**src/rtl/perceptron_trainer_if.sv**
```systemverilog
// Perceptron drive bus: sample features and label out, decision back in.
interface perceptron_trainer_if;
    logic [3:0] p_in1;
    logic [3:0] p_in2;
    logic [6:0] p_in3;
    logic       p_desired;
    logic       p_out;

    modport master (
        output p_in1, p_in2, p_in3, p_desired,
        input  p_out
    );

    modport slave (
        input  p_in1, p_in2, p_in3, p_desired,
        output p_out
    );
endinterface

```
**src/rtl/perceptron_trainer.sv**
```systemverilog
// Training sequencer: replays a labelled sample table into a perceptron
// and counts misclassifications per epoch until converged or out of epochs.
module perceptron_trainer #(
    parameter int NUM_SAMPLES = 8,
    parameter int ADDR_W      = 3,
    parameter int MAX_EPOCHS  = 16,
    parameter int EPOCH_W     = 8
) (
    input  logic               clk,
    input  logic               reset,
    input  logic               load_en,
    input  logic [ADDR_W-1:0]  load_addr,
    input  logic [3:0]         load_in1,
    input  logic [3:0]         load_in2,
    input  logic [6:0]         load_in3,
    input  logic               load_desired,
    input  logic [ADDR_W:0]    num_samples,
    input  logic               start,
    perceptron_trainer_if.master pbus,
    output logic               busy,
    output logic               done,
    output logic               converged,
    output logic [EPOCH_W-1:0] epoch_count,
    output logic [ADDR_W:0]    err_count
);

    typedef enum logic [2:0] {
        IDLE,
        PRESENT,
        CHECK,
        EPOCH_END,
        FINISH
    } state_t;

    localparam logic [ADDR_W:0]    NS   = (ADDR_W+1)'(NUM_SAMPLES);
    localparam logic [EPOCH_W-1:0] MAXE = EPOCH_W'(MAX_EPOCHS);

    // Entry layout: {in1[3:0], in2[3:0], in3[6:0], desired}
    logic [15:0]        smp_q [NUM_SAMPLES];
    state_t             state;
    logic [ADDR_W-1:0]  idx;
    logic [ADDR_W-1:0]  n_last;
    logic [ADDR_W:0]    err_acc;
    logic [15:0]        p_q;

    logic               wr;
    logic [15:0]        wr_data;
    logic [15:0]        first;
    logic [15:0]        cur;
    logic [15:0]        nxt;
    logic [ADDR_W-1:0]  idx_inc;
    logic               mis;
    logic [ADDR_W:0]    err_inc;
    logic [ADDR_W:0]    ns_eff;
    logic [ADDR_W-1:0]  n_clamp;
    logic [EPOCH_W-1:0] ep_next;

    assign pbus.p_in1     = p_q[15:12];
    assign pbus.p_in2     = p_q[11:8];
    assign pbus.p_in3     = p_q[7:1];
    assign pbus.p_desired = p_q[0];

    always_comb begin
        wr      = load_en && !busy;
        wr_data = {load_in1, load_in2, load_in3, load_desired};
        // A write landing with start must be visible to the first sample.
        first   = (wr && load_addr == '0) ? wr_data : smp_q[0];
        cur     = smp_q[idx];
        idx_inc = idx + 1'b1;
        nxt     = smp_q[idx_inc];
        mis     = pbus.p_out != cur[0];
        err_inc = (err_acc == '1) ? err_acc : err_acc + (ADDR_W+1)'(mis);
        ns_eff  = (num_samples == '0 || num_samples > NS) ? NS : num_samples;
        n_clamp = ADDR_W'(ns_eff - 1'b1);
        ep_next = epoch_count + 1'b1;
    end

    always_ff @(posedge clk or negedge reset) begin
        if (!reset) begin
            for (int i = 0; i < NUM_SAMPLES; i++) smp_q[i] <= '0;
        end else if (wr) begin
            smp_q[load_addr] <= wr_data;
        end
    end

    always_ff @(posedge clk or negedge reset) begin
        if (!reset) begin
            state       <= IDLE;
            idx         <= '0;
            n_last      <= '0;
            err_acc     <= '0;
            epoch_count <= '0;
            err_count   <= '0;
            busy        <= 1'b0;
            done        <= 1'b0;
            converged   <= 1'b0;
            p_q         <= '0;
        end else begin
            done <= 1'b0;
            unique case (state)
                IDLE: begin
                    if (start) begin
                        n_last      <= n_clamp;
                        idx         <= '0;
                        err_acc     <= '0;
                        epoch_count <= '0;
                        converged   <= 1'b0;
                        busy        <= 1'b1;
                        p_q         <= first;
                        state       <= PRESENT;
                    end
                end
                PRESENT: state <= CHECK;
                CHECK: begin
                    err_acc <= err_inc;
                    if (idx == n_last) begin
                        p_q   <= '0;
                        state <= EPOCH_END;
                    end else begin
                        idx   <= idx_inc;
                        p_q   <= nxt;
                        state <= PRESENT;
                    end
                end
                EPOCH_END: begin
                    epoch_count <= ep_next;
                    err_count   <= err_acc;
                    if (err_acc == '0) begin
                        converged <= 1'b1;
                        busy      <= 1'b0;
                        done      <= 1'b1;
                        state     <= FINISH;
                    end else if (ep_next == MAXE) begin
                        busy  <= 1'b0;
                        done  <= 1'b1;
                        state <= FINISH;
                    end else begin
                        err_acc <= '0;
                        idx     <= '0;
                        p_q     <= smp_q[0];
                        state   <= PRESENT;
                    end
                end
                FINISH: state <= IDLE;
                default: state <= IDLE;
            endcase
        end
    end

endmodule

```
**src/flat_wrapper.sv**
```systemverilog
// flat-port wrapper written by rule: the top's interface ports become plain ports
module perceptron_trainer_flat 
#(
    parameter int NUM_SAMPLES = 8,
    parameter int ADDR_W      = 3,
    parameter int MAX_EPOCHS  = 16,
    parameter int EPOCH_W     = 8
)
  (clk, reset, load_en, load_addr, load_in1, load_in2, load_in3, load_desired, num_samples, start, busy, done, converged, epoch_count, err_count, pbus_p_in1, pbus_p_in2, pbus_p_in3, pbus_p_desired, pbus_p_out);
  perceptron_trainer_if pbus_i ();
  input  logic clk;
  input  logic reset;
  input  logic load_en;
  input  logic [ADDR_W-1:0] load_addr;
  input  logic [3:0] load_in1;
  input  logic [3:0] load_in2;
  input  logic [6:0] load_in3;
  input  logic load_desired;
  input  logic [ADDR_W:0] num_samples;
  input  logic start;
  output logic busy;
  output logic done;
  output logic converged;
  output logic [EPOCH_W-1:0] epoch_count;
  output logic [ADDR_W:0] err_count;
  output wire logic [$bits(pbus_i.p_in1)-1:0] pbus_p_in1;
  output wire logic [$bits(pbus_i.p_in2)-1:0] pbus_p_in2;
  output wire logic [$bits(pbus_i.p_in3)-1:0] pbus_p_in3;
  output wire logic [$bits(pbus_i.p_desired)-1:0] pbus_p_desired;
  input wire logic [$bits(pbus_i.p_out)-1:0] pbus_p_out;
  assign pbus_p_in1 = pbus_i.p_in1;
  assign pbus_p_in2 = pbus_i.p_in2;
  assign pbus_p_in3 = pbus_i.p_in3;
  assign pbus_p_desired = pbus_i.p_desired;
  assign pbus_i.p_out = pbus_p_out;
  perceptron_trainer #(.NUM_SAMPLES(NUM_SAMPLES), .ADDR_W(ADDR_W), .MAX_EPOCHS(MAX_EPOCHS), .EPOCH_W(EPOCH_W)) u_core (.clk(clk), .reset(reset), .load_en(load_en), .load_addr(load_addr), .load_in1(load_in1), .load_in2(load_in2), .load_in3(load_in3), .load_desired(load_desired), .num_samples(num_samples), .start(start), .pbus(pbus_i), .busy(busy), .done(done), .converged(converged), .epoch_count(epoch_count), .err_count(err_count));
endmodule
```
**config.mk**
```make
export PLATFORM = ihp-sg13g2
export DESIGN_NAME = perceptron_trainer_flat
export DESIGN_NICKNAME = d
export VERILOG_FILES = /design/src/rtl/perceptron_trainer_if.sv /design/src/rtl/perceptron_trainer.sv /design/src/flat_wrapper.sv
export SDC_FILE = /design/constraint.sdc
export NUM_CORES = 1
export LEC_CHECK = 0
export BUFFER_PORTS_ARGS = -buffer_cell sg13g2_buf_2
export CAP_MARGIN = 20
export CORE_MARGIN = 35
export CORE_UTILIZATION = 35
export DETAILED_ROUTE_END_ITERATION = 8
export MAX_ROUTING_LAYER = Metal4
export SLEW_MARGIN = 30
export SYNTH_ARGS = -nofsm -noshare
export SYNTH_HDL_FRONTEND = slang
export SYNTH_SLANG_ARGS = --single-unit
```
**constraint.sdc**
```tcl
create_clock -name clk -period 2.91 [get_ports clk]
set_input_delay 0.1455 -clock clk [delete_from_list [all_inputs] [get_ports clk]]
set_output_delay 0.1455 -clock clk [all_outputs]
set_load 0.005 [all_outputs]
```
==> summary.txt, run 1 <==
Floorplan
  • N_taps: 0
  • Die Height: between 200 and 300 um
  • Initial Util: 0.3620
  • I/O pin cnt: 59
  • CORE AREA: 41350 sq um
  • Row count: 53
  • Die W: 276.8 um
  • Die Area: ~77000 sq um

Critical path
  • Critical path peak fanout: 8
  • Req. time, crit path: 3150 ps
  • Reg2Reg Setup Slack: 1020 ps
  • Worst setup SP type: register
  • Worst EP arrival: 2130 ps
  • Reg-to-reg critical path startpoint: u_core.idx[0]
  • Reg-to-Reg End: u_core.p_q[7]
  • Critical Setup Path Class: reg2reg
  • R2R cell count: 10
  • Crit end category: register

STA
  • Max-fanout violation count: 1
  • RSZ-0062 raised after global routing: no
  • Period utilization: 0.6503
  • Worst Tran Pin Value: 414.9 ps
  • Final Setup Violations: 0
  • Max Freq: 0.5285 GHz
  • Hold WS: about 24 ps
  • Setup TNS: 0 ps
  • Min Tclk post-route: 1892 ps
  • Headroom to the max-slew limit: 0.8345
  • Clk_skew: 4.801 ps
  • Final-report hold violation count: 0
  • Max-slew violations: 0

Pwr
  • VDD IR max: 0.005020 V
  • Net Sw Frac: 0.2155
  • P per Cell Area: 544.6 nW/um^2
  • Internal: between 0.007 and 0.008 W
  • Clock network power share: 0.259
  • Pwr Total: 0.009312 W
  • Comb pwr share: 0.217
  • Switch Pwr: 0.002006 W
  • Flop pwr share: 0.524
  • Leak: between 1500 and 2000 nW

Logic synthesis
  • Synth Net Count: 674
  • Post-synth top area cell: dfrbpq_1
  • Cell Area, Synth: 14970 sq um
  • Post-synth top cells: dfrbpq_1 (172), mux2_1 (156), o21ai_1 (42), nor2_1 (31), buf_2 (27)
  • Yosys top cell area share: 0.5629
  • Post-synthesis sequential area ratio: 0.5629
  • Synth Instances: 646
  • Primary FF master, synth: dfrbpq_1
  • Cell with the most instances after synthesis: dfrbpq_1
  • Yosys cell types: 35
  • Mean post-synth cell area: 23.17 sq um
  • Synth top area cells: dfrbpq_1 (56%), mux2_1 (19%), mux4_1 (5.3%)
  • Yosys reg bits: 172
  • Warnings, synthesis: 1

Drt
  • DR WL/cell: 34.99 um
  • ANT nets after route: 0
  • Metal3 routed WL: between 10000 and 15000 um
  • Number of detailed-route iterations in the first pass: 4
  • Vias per cell: 6.791
  • WL final: 27930 um
  • Metal2 WL: about 14000 um
  • Total number of vias: 5419
  • Metal4 WL: 414 um
  • # DRC: 0
  • Iteration-0 DRC Markers: 234

Worst hold path
  • Hold Crit Class: in2async

Clock network
  • Clock sink total: ~170
  • Clock Latency Late Sink: 370 ps
  • Num CTS Buffers: between 40 and 50
  • Clock slew seen by the registers of the worst setup and hold paths: roughly 30 ps
  • CTS max path bufs: 3
  • Clk root buf: buf_8
  • CTS resizes: 0
  • CTS tree: done
  • H-tree levels: 5

Global routing
  • Largest net degree at the start of global routing: 17
  • Overflow after GRT: 0
  • Vias in the first global route: a little under 6000
  • First-pass GRT wire length: 42660 um
  • Antenna violations before repair: 0
  • GRT Overall Usage: 0.06666

Final layout
  • Area Overhead vs Synth: 14.23%
  • Final Util: 0.4135
  • Fin area: 17100 sq um
  • Nets: 816
  • Antenna diodes: 0
  • Layout cell share with drive strength beyond 1: 0.1491

Placement
  • I/O Buffers: between 50 and 60
  • RePlAce Congestion: 0.6107
  • Detailed Place HPWL: 21210 um
  • DP Area: ~15000 sq um

Job
  • Max-Cap Viols: 0

Outcome
  • Failing checks: fanout limit
  • Outcome: complete, but fails checks
[logic make-up after synthesis]
| kind of cell | count (synthesis) | share of synthesized area |
|---|---|---|
| mux | 178 | 0.2439 |
| xor+xnor | 8 | 0.007758 |
| simple gates | 122 | 0.06982 |
| compound gates | 97 | 0.06492 |
| flops | 172 | 0.5629 |
| buf+inv | 69 | 0.05067 |
[layer usage]
metal | GRT usage | share of wire | vias to the layer above
Metal1 | - | - | 2766
Metal2 | 0.1128 | 0.51 | 2591
Metal3 | 0.08269 | 0.47 | 62
Metal4 | 0.0004423 | 0.015 | 0
Metal5 | - | 0 | -
[cell usage in the layout (no fill, tap or decap), types with 2 or more instances in the layout]
cell type      netlist  layout
nor4_1               3       3
o21ai_1             42      42
xor2_1               3       3
buf_2               27      60
inv_1                5      17
a21o_1               2       2
a21oi_1             22      22
and2_1               7       7
mux2_1             156     156
buf_1               22      88
nor2b_1              6       6
nand2_1             24      24
mux4_1              21      21
xnor2_1              5       5
dfrbpq_1           172     172
dlygate4sd3_1        0       6
nand2b_1            25      25
buf_8                9      33
nor3_1               2       2
a221oi_1             7       7
nor2_1              31      31
nand3_1             13      13
buf_16               1      16
a22oi_1             23      23
nor2_2               4       4
[state kept, by name, indices dropped and copies added (netlist names), 3 cells and up]
name / count
u_core.smp_q: 128
u_core.p_q: 16
u_core.epoch_count: 8
u_core.err_acc: 4
u_core.err_count: 4
u_core.idx: 3
u_core.n_last: 3
u_core.state: 3
[what timing repair did]
item                       CTS  global route
hold buffers                 6             0
hold endpoints to repair    12             0
setup buffers                0             0
setup endpoints to repair    0             0
[worst max-delay path by stage]
stage / slack (ps) / to / start / cells past startpoint
after floorplan: 1730 / u_core.err_acc[2] / u_core.idx[1] / 7
after detailed placement: 1050 / u_core.p_q[7] / u_core.idx[0] / 10
after global routing: 840 / u_core.p_q[7] / u_core.idx[0] / 10
after CTS: 1030 / u_core.p_q[7] / u_core.idx[0] / 10
after global placement: 1120 / u_core.p_q[7] / u_core.idx[1] / 8
final: 1020 / u_core.p_q[7] / u_core.idx[0] / 10
[worst max-delay path, stage by stage (launching register included)]
cell      delay (ps)
dfrbpq_1         240
buf_1            180
buf_1            230
nand2_1          100
xor2_1           280
buf_2            210
buf_1            160
nand2b_1         100
a21oi_1           60
a221oi_1         110
a21oi_1           90
[final cells by class]
type / instances / area (sq um)
fill: 2419 / 24250
sequential: 172 / 8426
multi-input combinational: 405 / 5784
clock buffer: 49 / 1504
timing repair buffer: 154 / 1281
clock inverter: 12 / 65.32
inverter: 6 / 38.10
[power by group through the flow]
stage	logic [W]	registers (W)	clock network, W
after floorplan	0.00169	0.00475	0
final	0.00202	0.00488	0.00241
after global routing	0.00221	0.00495	0.00253
after CTS	0.00204	0.00488	0.00243
after detailed placement	0.00201	0.00490	0
after global placement	0.00199	0.00490	0
[metrics by stage]
| stage | worst slack [ps] | cells |
|---|---|---|
| floorplan | 1727 | 646 |
| finish | 1018 | 798 |
| detailed placement | 1048 | 731 |
| CTS | 1033 | 798 |
| global route | 844.4 | 798 |
| global placement | 1116 | 731 |
(Power assumes the default switching activity.)
==> run 2: changes to the inputs <==
Clock period 2.91 ns to 1.7 ns, I/O delays scaled along.
==> run 2 against run 1 <==
The run still ends with fanout limit unresolved. Clock power is 71% higher. Worst setup slack worse by 840 ps. Clock-buffer cell count stayed put. Critical endpoint is now u_core.p_q[14]. Via count hardly changed. First-iteration DRC count is 4.7% higher. Highest routed layer unchanged.
==> summary.txt, run 2 (synthesized netlist as in run 1, its figures left out) <==
Drt
  • # DRC: 0
  • Metal2 WL: 14780 um
  • WL final: 27960 um
  • Vias per cell: 6.606
  • Top Layer Used: Metal4
  • DR WL/cell: around 34 um
  • Number of detailed-route iterations in the first pass: 4
  • Metal4 WL: 351 um
  • ANT nets after route: 0
  • Total number of vias: 5417
  • Iteration-0 DRC Markers: 245
  • Metal3 routed WL: 12820 um

STA
  • Final Setup Violations: 0
  • Clk_skew: 4.993 ps
  • RSZ-0062 raised after global routing: no
  • Max-slew violations: 0
  • Headroom to the max-slew limit: 0.7483
  • Max Freq: 0.6573 GHz
  • Min Tclk post-route: around 1500 ps
  • Period utilization: 0.8950
  • Final-report hold violation count: 0
  • Setup TNS: 0 ps
  • Max-fanout violation count: 1
  • Worst Tran Pin Value: around 630 ps

Critical path
  • Critical path peak fanout: 8
  • Crit end category: register
  • Worst setup SP type: register
  • Crit path top cell by count: a21oi_1
  • Critical path cell sequence: xnor2_1 > nand3_1 > nand2_2 > buf_1 > a21oi_1 > a221oi_1 > a21oi_1
  • Critical Setup Path Class: reg2reg
  • Crit-path max cell delay: between 200 and 300 ps
  • Req. time, crit path: 1940 ps
  • Slowest cell on the critical path: dfrbpq_1
  • Worst EP arrival: 1770 ps

Clock network
  • # Post-CTS Setup Buffers: 0
  • Num CTS Buffers: 49
  • Clk root buf: buf_8
  • Clock sink total: 172
  • H-tree levels: 5
  • Clock slew seen by the registers of the worst setup and hold paths: roughly 30 ps
  • CTS max path bufs: 3
  • CTS tree: done
  • Clock Latency Late Sink: between 300 and 400 ps
  • CTS resizes: 0
  • Hold Buf Count CTS: 16

Placement
  • RePlAce Congestion: between 0.6 and 0.7
  • DP Area: about 16000 sq um
  • Detailed Place HPWL: 21180 um
  • I/O Buffers: 58

Final layout
  • Biggest regs: u_core.smp_q (128), u_core.p_q (16), u_core.epoch_count (8)
  • Most common cell after layout, fill and taps aside: dfrbpq_1
  • Largest register by flop count: u_core.smp_q
  • Antenna diodes: 0
  • Layout cell share with drive strength beyond 1: 0.1720
  • Area Overhead vs Synth: 16.92%
  • Max reg flops: 128
  • Fin area: around 18000 sq um
  • Nets: around 840
  • Commonest cells after routing, fill and taps aside: dfrbpq_1 (172), mux2_1 (156), buf_1 (78)

Floorplan
  • I/O pin cnt: 59
  • Die W: 276.8 um
  • Row count: 53
  • Die Height: 276.8 um
  • Initial Util: 0.3620
  • N_taps: 0
  • Die Area: approximately 77000 sq um
  • CORE AREA: 41350 sq um

Pwr
  • Leak: 1627 nW
  • P per Cell Area: between 900 and 1000 nW/um^2
  • VDD IR max: slightly below 0.01 V

Global routing
  • Antenna violations before repair: 0
  • Largest net degree at the start of global routing: 17
  • First-pass GRT wire length: about 42000 um
  • Vias in the first global route: just under 6000
  • Overflow after GRT: 0
  • GRT Overall Usage: 0.06653

Outcome
  • Outcome: complete, but fails checks
  • Failing checks: fanout limit

Worst hold path
  • Hold Crit Class: in2reg

Job
  • Max-Cap Viols: 0
==> run 2: worst paths after layout <==
kind                            slack [ps]           startpoint  cells past startpoint             endpoint
worst max-delay path                   180        u_core.idx[2]                      7       u_core.p_q[14]
worst min-delay path                    40          load_in2[0]                      4        u_core.p_q[8]
worst max register to register         180        u_core.idx[2]                      7       u_core.p_q[14]
worst min register to register         280  u_core.err_count[1]                      2  u_core.err_count[1]
max in group asynchronous             1130                reset                      4    u_core.smp_q[125]
min in group asynchronous              160                reset                      2    u_core.smp_q[116]
==> run 2: per-stage QoR <==
step / hold WS, ps / power [W] / util / setup slack (ps) / cells
final: 35.36 / 0.01597 / 0.4233 / 178.6 / 820
after global routing: 14.38 / 0.01664 / 0.4233 / 74.45 / 820
after CTS: 11.26 / 0.01604 / 0.4233 / 193.8 / 820
after detailed placement: 280.6 / 0.01187 / 0.3790 / 195.9 / 743
after global placement: 277.8 / 0.01183 / 0.3790 / 190.9 / 743
after floorplan: 182.0 / 0.01103 / - / 517.0 / 646
==> run 2: layer usage <==
layer / up-vias / track usage
Metal4: 0 / 0
Metal2: 2560 / 0.1176
Metal3: 55 / 0.07888
Metal5: - / -
Metal1: 2802 / -
==> run 2: cell type report <==
class,count,area [sq um]
Clock buffer,49,1504
Clock inverter,12,65.32
Fill cell,2367,23850
Inverter,6,38.10
Multi-Input combinational cell,405,5784
Sequential cell,172,8426
Timing Repair Buffer,176,1684
==> run 2: critical path, delay by kind of cell, from the launching register on <==
kind	cells	cell delay (ps)
flip-flops	1	270
AND/OR/NAND/NOR	2	470
buffers and inverters	1	190
XOR/XNOR	1	130
AO/OA/AOI/OAI	3	320
==> run 2: power breakdown <==
part / switching (W) / internal [W]
clock: 0.00131 / 0.00281
combinational: 0.00144 / 0.00207
sequential: 0.000645 / 0.00770
total: 0.00339 / 0.0126
==> run 3: changes to the inputs <==
Settings changed: PLACE_DENSITY_LB_ADDON set to 0.05.
==> run 3 against run 2 <==
The run still ends with fanout limit unresolved. Critical endpoint is now u_core.p_q[5]. Sequential share of layout area is 0.22 points lower. Total power is 1.1% higher. Highest routed layer unchanged. Sequential power hardly changed. First-iteration DRC count is 1.6% higher. Fmax is 1.5% higher. Register-to-register slack better by 20 ps. Worst setup slack better by 23 ps.
==> summary.txt, run 3 (synthesized netlist as in run 1, its figures left out) <==
Final layout
  • Largest register by flop count: u_core.smp_q
  • Most common cell after layout, fill and taps aside: dfrbpq_1
  • Commonest cells after routing, fill and taps aside: dfrbpq_1 (172), mux2_1 (156), buf_1 (78)
  • Nets: 842
  • Max reg flops: around 130
  • Biggest regs: u_core.smp_q (128), u_core.p_q (16), u_core.epoch_count (8)
  • Antenna diodes: 0
  • Final Util: 0.4252
  • Fillers: 2432
  • Layout cell share with drive strength beyond 1: 0.1796
  • Area Overhead vs Synth: 17.45%

STA
  • Final-report hold violation count: 0
  • Clk_skew: a little under 7 ps
  • Worst Tran Pin Value: 494.0 ps
  • Max Freq: ~0.67 GHz
  • RSZ-0062 raised after global routing: no
  • Setup TNS: 0 ps
  • Headroom to the max-slew limit: 0.8030
  • Hold WS: 21.01 ps
  • Max-fanout violation count: 1
  • Max-slew violations: 0
  • Period utilization: 0.8816
  • Final Setup Violations: 0
  • Min Tclk post-route: 1499 ps

Floorplan
  • Row count: 53
  • Die W: between 200 and 300 um
  • N_taps: 0
  • Die Area: about 77000 sq um
  • Initial Util: 0.3620
  • I/O pin cnt: slightly below 60
  • Die Height: 276.8 um
  • CORE AREA: between 40000 and 50000 sq um

Drt
  • Vias per cell: between 6 and 7
  • Iteration-0 DRC Markers: 249
  • DR WL/cell: 38.57 um
  • Number of detailed-route iterations in the first pass: 6
  • Total number of vias: 5519
  • # DRC: 0
  • WL final: 31780 um
  • ANT nets after route: 0

Placement
  • I/O Buffers: 58
  • Detailed Place HPWL: 23710 um
  • RePlAce Congestion: between 0.5 and 0.6

Clock network
  • H-tree levels: 5
  • CTS max path bufs: 3
  • Clock slew seen by the registers of the worst setup and hold paths: around 30 ps
  • Clock Latency Late Sink: 370 ps
  • # Post-CTS Setup Buffers: 0
  • Num CTS Buffers: between 40 and 50
  • Hold Buf Count CTS: 13
  • CTS resizes: 0
  • Clock sink total: 172
  • CTS tree: done
  • Clk root buf: buf_8

Critical path
  • Worst setup endpoint: u_core.p_q[5]
  • Req. time, crit path: 1950 ps
  • Crit path launch: u_core.idx[0]
  • Critical Setup Path Class: reg2reg
  • Reg2Reg Setup Slack: 200 ps
  • Crit-path max cell delay: 350 ps
  • Reg-to-Reg End: u_core.p_q[5]
  • Critical path peak fanout: 8
  • Reg-to-reg critical path startpoint: u_core.idx[0]
  • R2R cell count: 9
  • Worst setup SP type: register
  • Critical path cell sequence: nand2_1 > xor2_1 > buf_8 > buf_2 > buf_2 > nand3_1 > o21ai_1 > o21ai_1 > mux2_1
  • Crit end category: register
  • Slowest cell on the critical path: dfrbpq_1
  • Worst EP arrival: 1750 ps

Global routing
  • Vias in the first global route: 6196
  • Metal3 Resource Use GR: 0.09621
  • Antenna violations before repair: 0
  • Most Crowded Layer GR: Metal2
  • Metal2 Use GR: 0.1257
  • First-pass GRT wire length: 47520 um
  • Largest net degree at the start of global routing: 17
  • Metal4 Usage GRT: 0
  • GRT Overall Usage: 0.07569
  • Overflow after GRT: 0

Pwr
  • Switch Pwr: 0.003514 W
  • Leak: 1610 nW
  • Comb pwr share: 0.225
  • VDD IR max: about 0.013 V
  • Internal: around 0.013 W
  • Clock network power share: 0.258
  • P per Cell Area: 918.6 nW/um^2
  • Net Sw Frac: 0.2175
  • Flop pwr share: 0.517

Worst hold path
  • Worst Hold Path Cells: 3
  • Hold Crit Class: in2reg

Outcome
  • Failing checks: fanout limit
  • Outcome: complete, but fails checks

Job
  • Max-Cap Viols: 0
-- run 3: cell types whose count changed in the layout (fill, tap and decap cells not counted) --
cell and change:
buf_8 +3, dlygate4sd3_1 -3, buf_4 +4
-- run 3: metal layers --
metal   up-vias  routed length, um
Metal4        0                153
Metal1     2819                  -
Metal3       32              15370
Metal5        -                  0
Metal2     2668              16260
-- run 3: worst min path at each step --
stage,startpoint,to
finish,load_in1[2],u_core.p_q[14]
detailed placement,u_core.err_count[1],u_core.err_count[1]
global route,load_in3[3],u_core.p_q[4]
floorplan,reset,u_core.busy
global placement,u_core.state[2],u_core.state[1]
CTS,load_in3[3],u_core.p_q[4]
-- run 3: cell type report --
cell class	instances	area, sq um	area share
Sequential cell	172	8426	0.4793
Multi-Input combinational cell	405	5784	0.3290
Timing Repair Buffer	180	1764	0.1003
Clock buffer	49	1504	0.08555
Clock inverter	12	65.32	0.003715
Inverter	6	38.10	0.002167
-- run 3: through the flow --
| step | power (W) | std cells | area (sq um) | setup WS (ps) |
|---|---|---|---|---|
| 6_report | 0.01615 | 824 | 17580 | 201.3 |
| 5_1_grt | 0.01689 | 824 | 17580 | 97.13 |
| 4_1_cts | 0.01628 | 824 | 17580 | 207.9 |
| 3_5_place_dp | 0.01206 | 750 | 15800 | 224.8 |
| 3_3_place_gp | 0.01204 | 750 | 15800 | 171.5 |
| 2_1_floorplan | 0.01103 | 646 | 14970 | 517.0 |
-- run 3: power groups by stage --
| stage | registers, W | clock network, W | logic, W |
|---|---|---|---|
| CTS | 0.00836 | 0.00421 | 0.00370 |
| finish | 0.00835 | 0.00416 | 0.00364 |
| floorplan | 0.00813 | 0 | 0.00290 |
| detailed placement | 0.00840 | 0 | 0.00366 |
| global placement | 0.00839 | 0 | 0.00365 |
| global route | 0.00849 | 0.00440 | 0.00400 |
-- run 3: worst max-delay path, delay by kind of cell (launching register included) --
kind	cells	cell delay, ps
buffers and inverters	3	410
DFF	1	350
and+or+nand+nor	2	230
xor gates and xnor gates	1	130
AOI/OAI and AO/OA	2	130
muxes	1	130
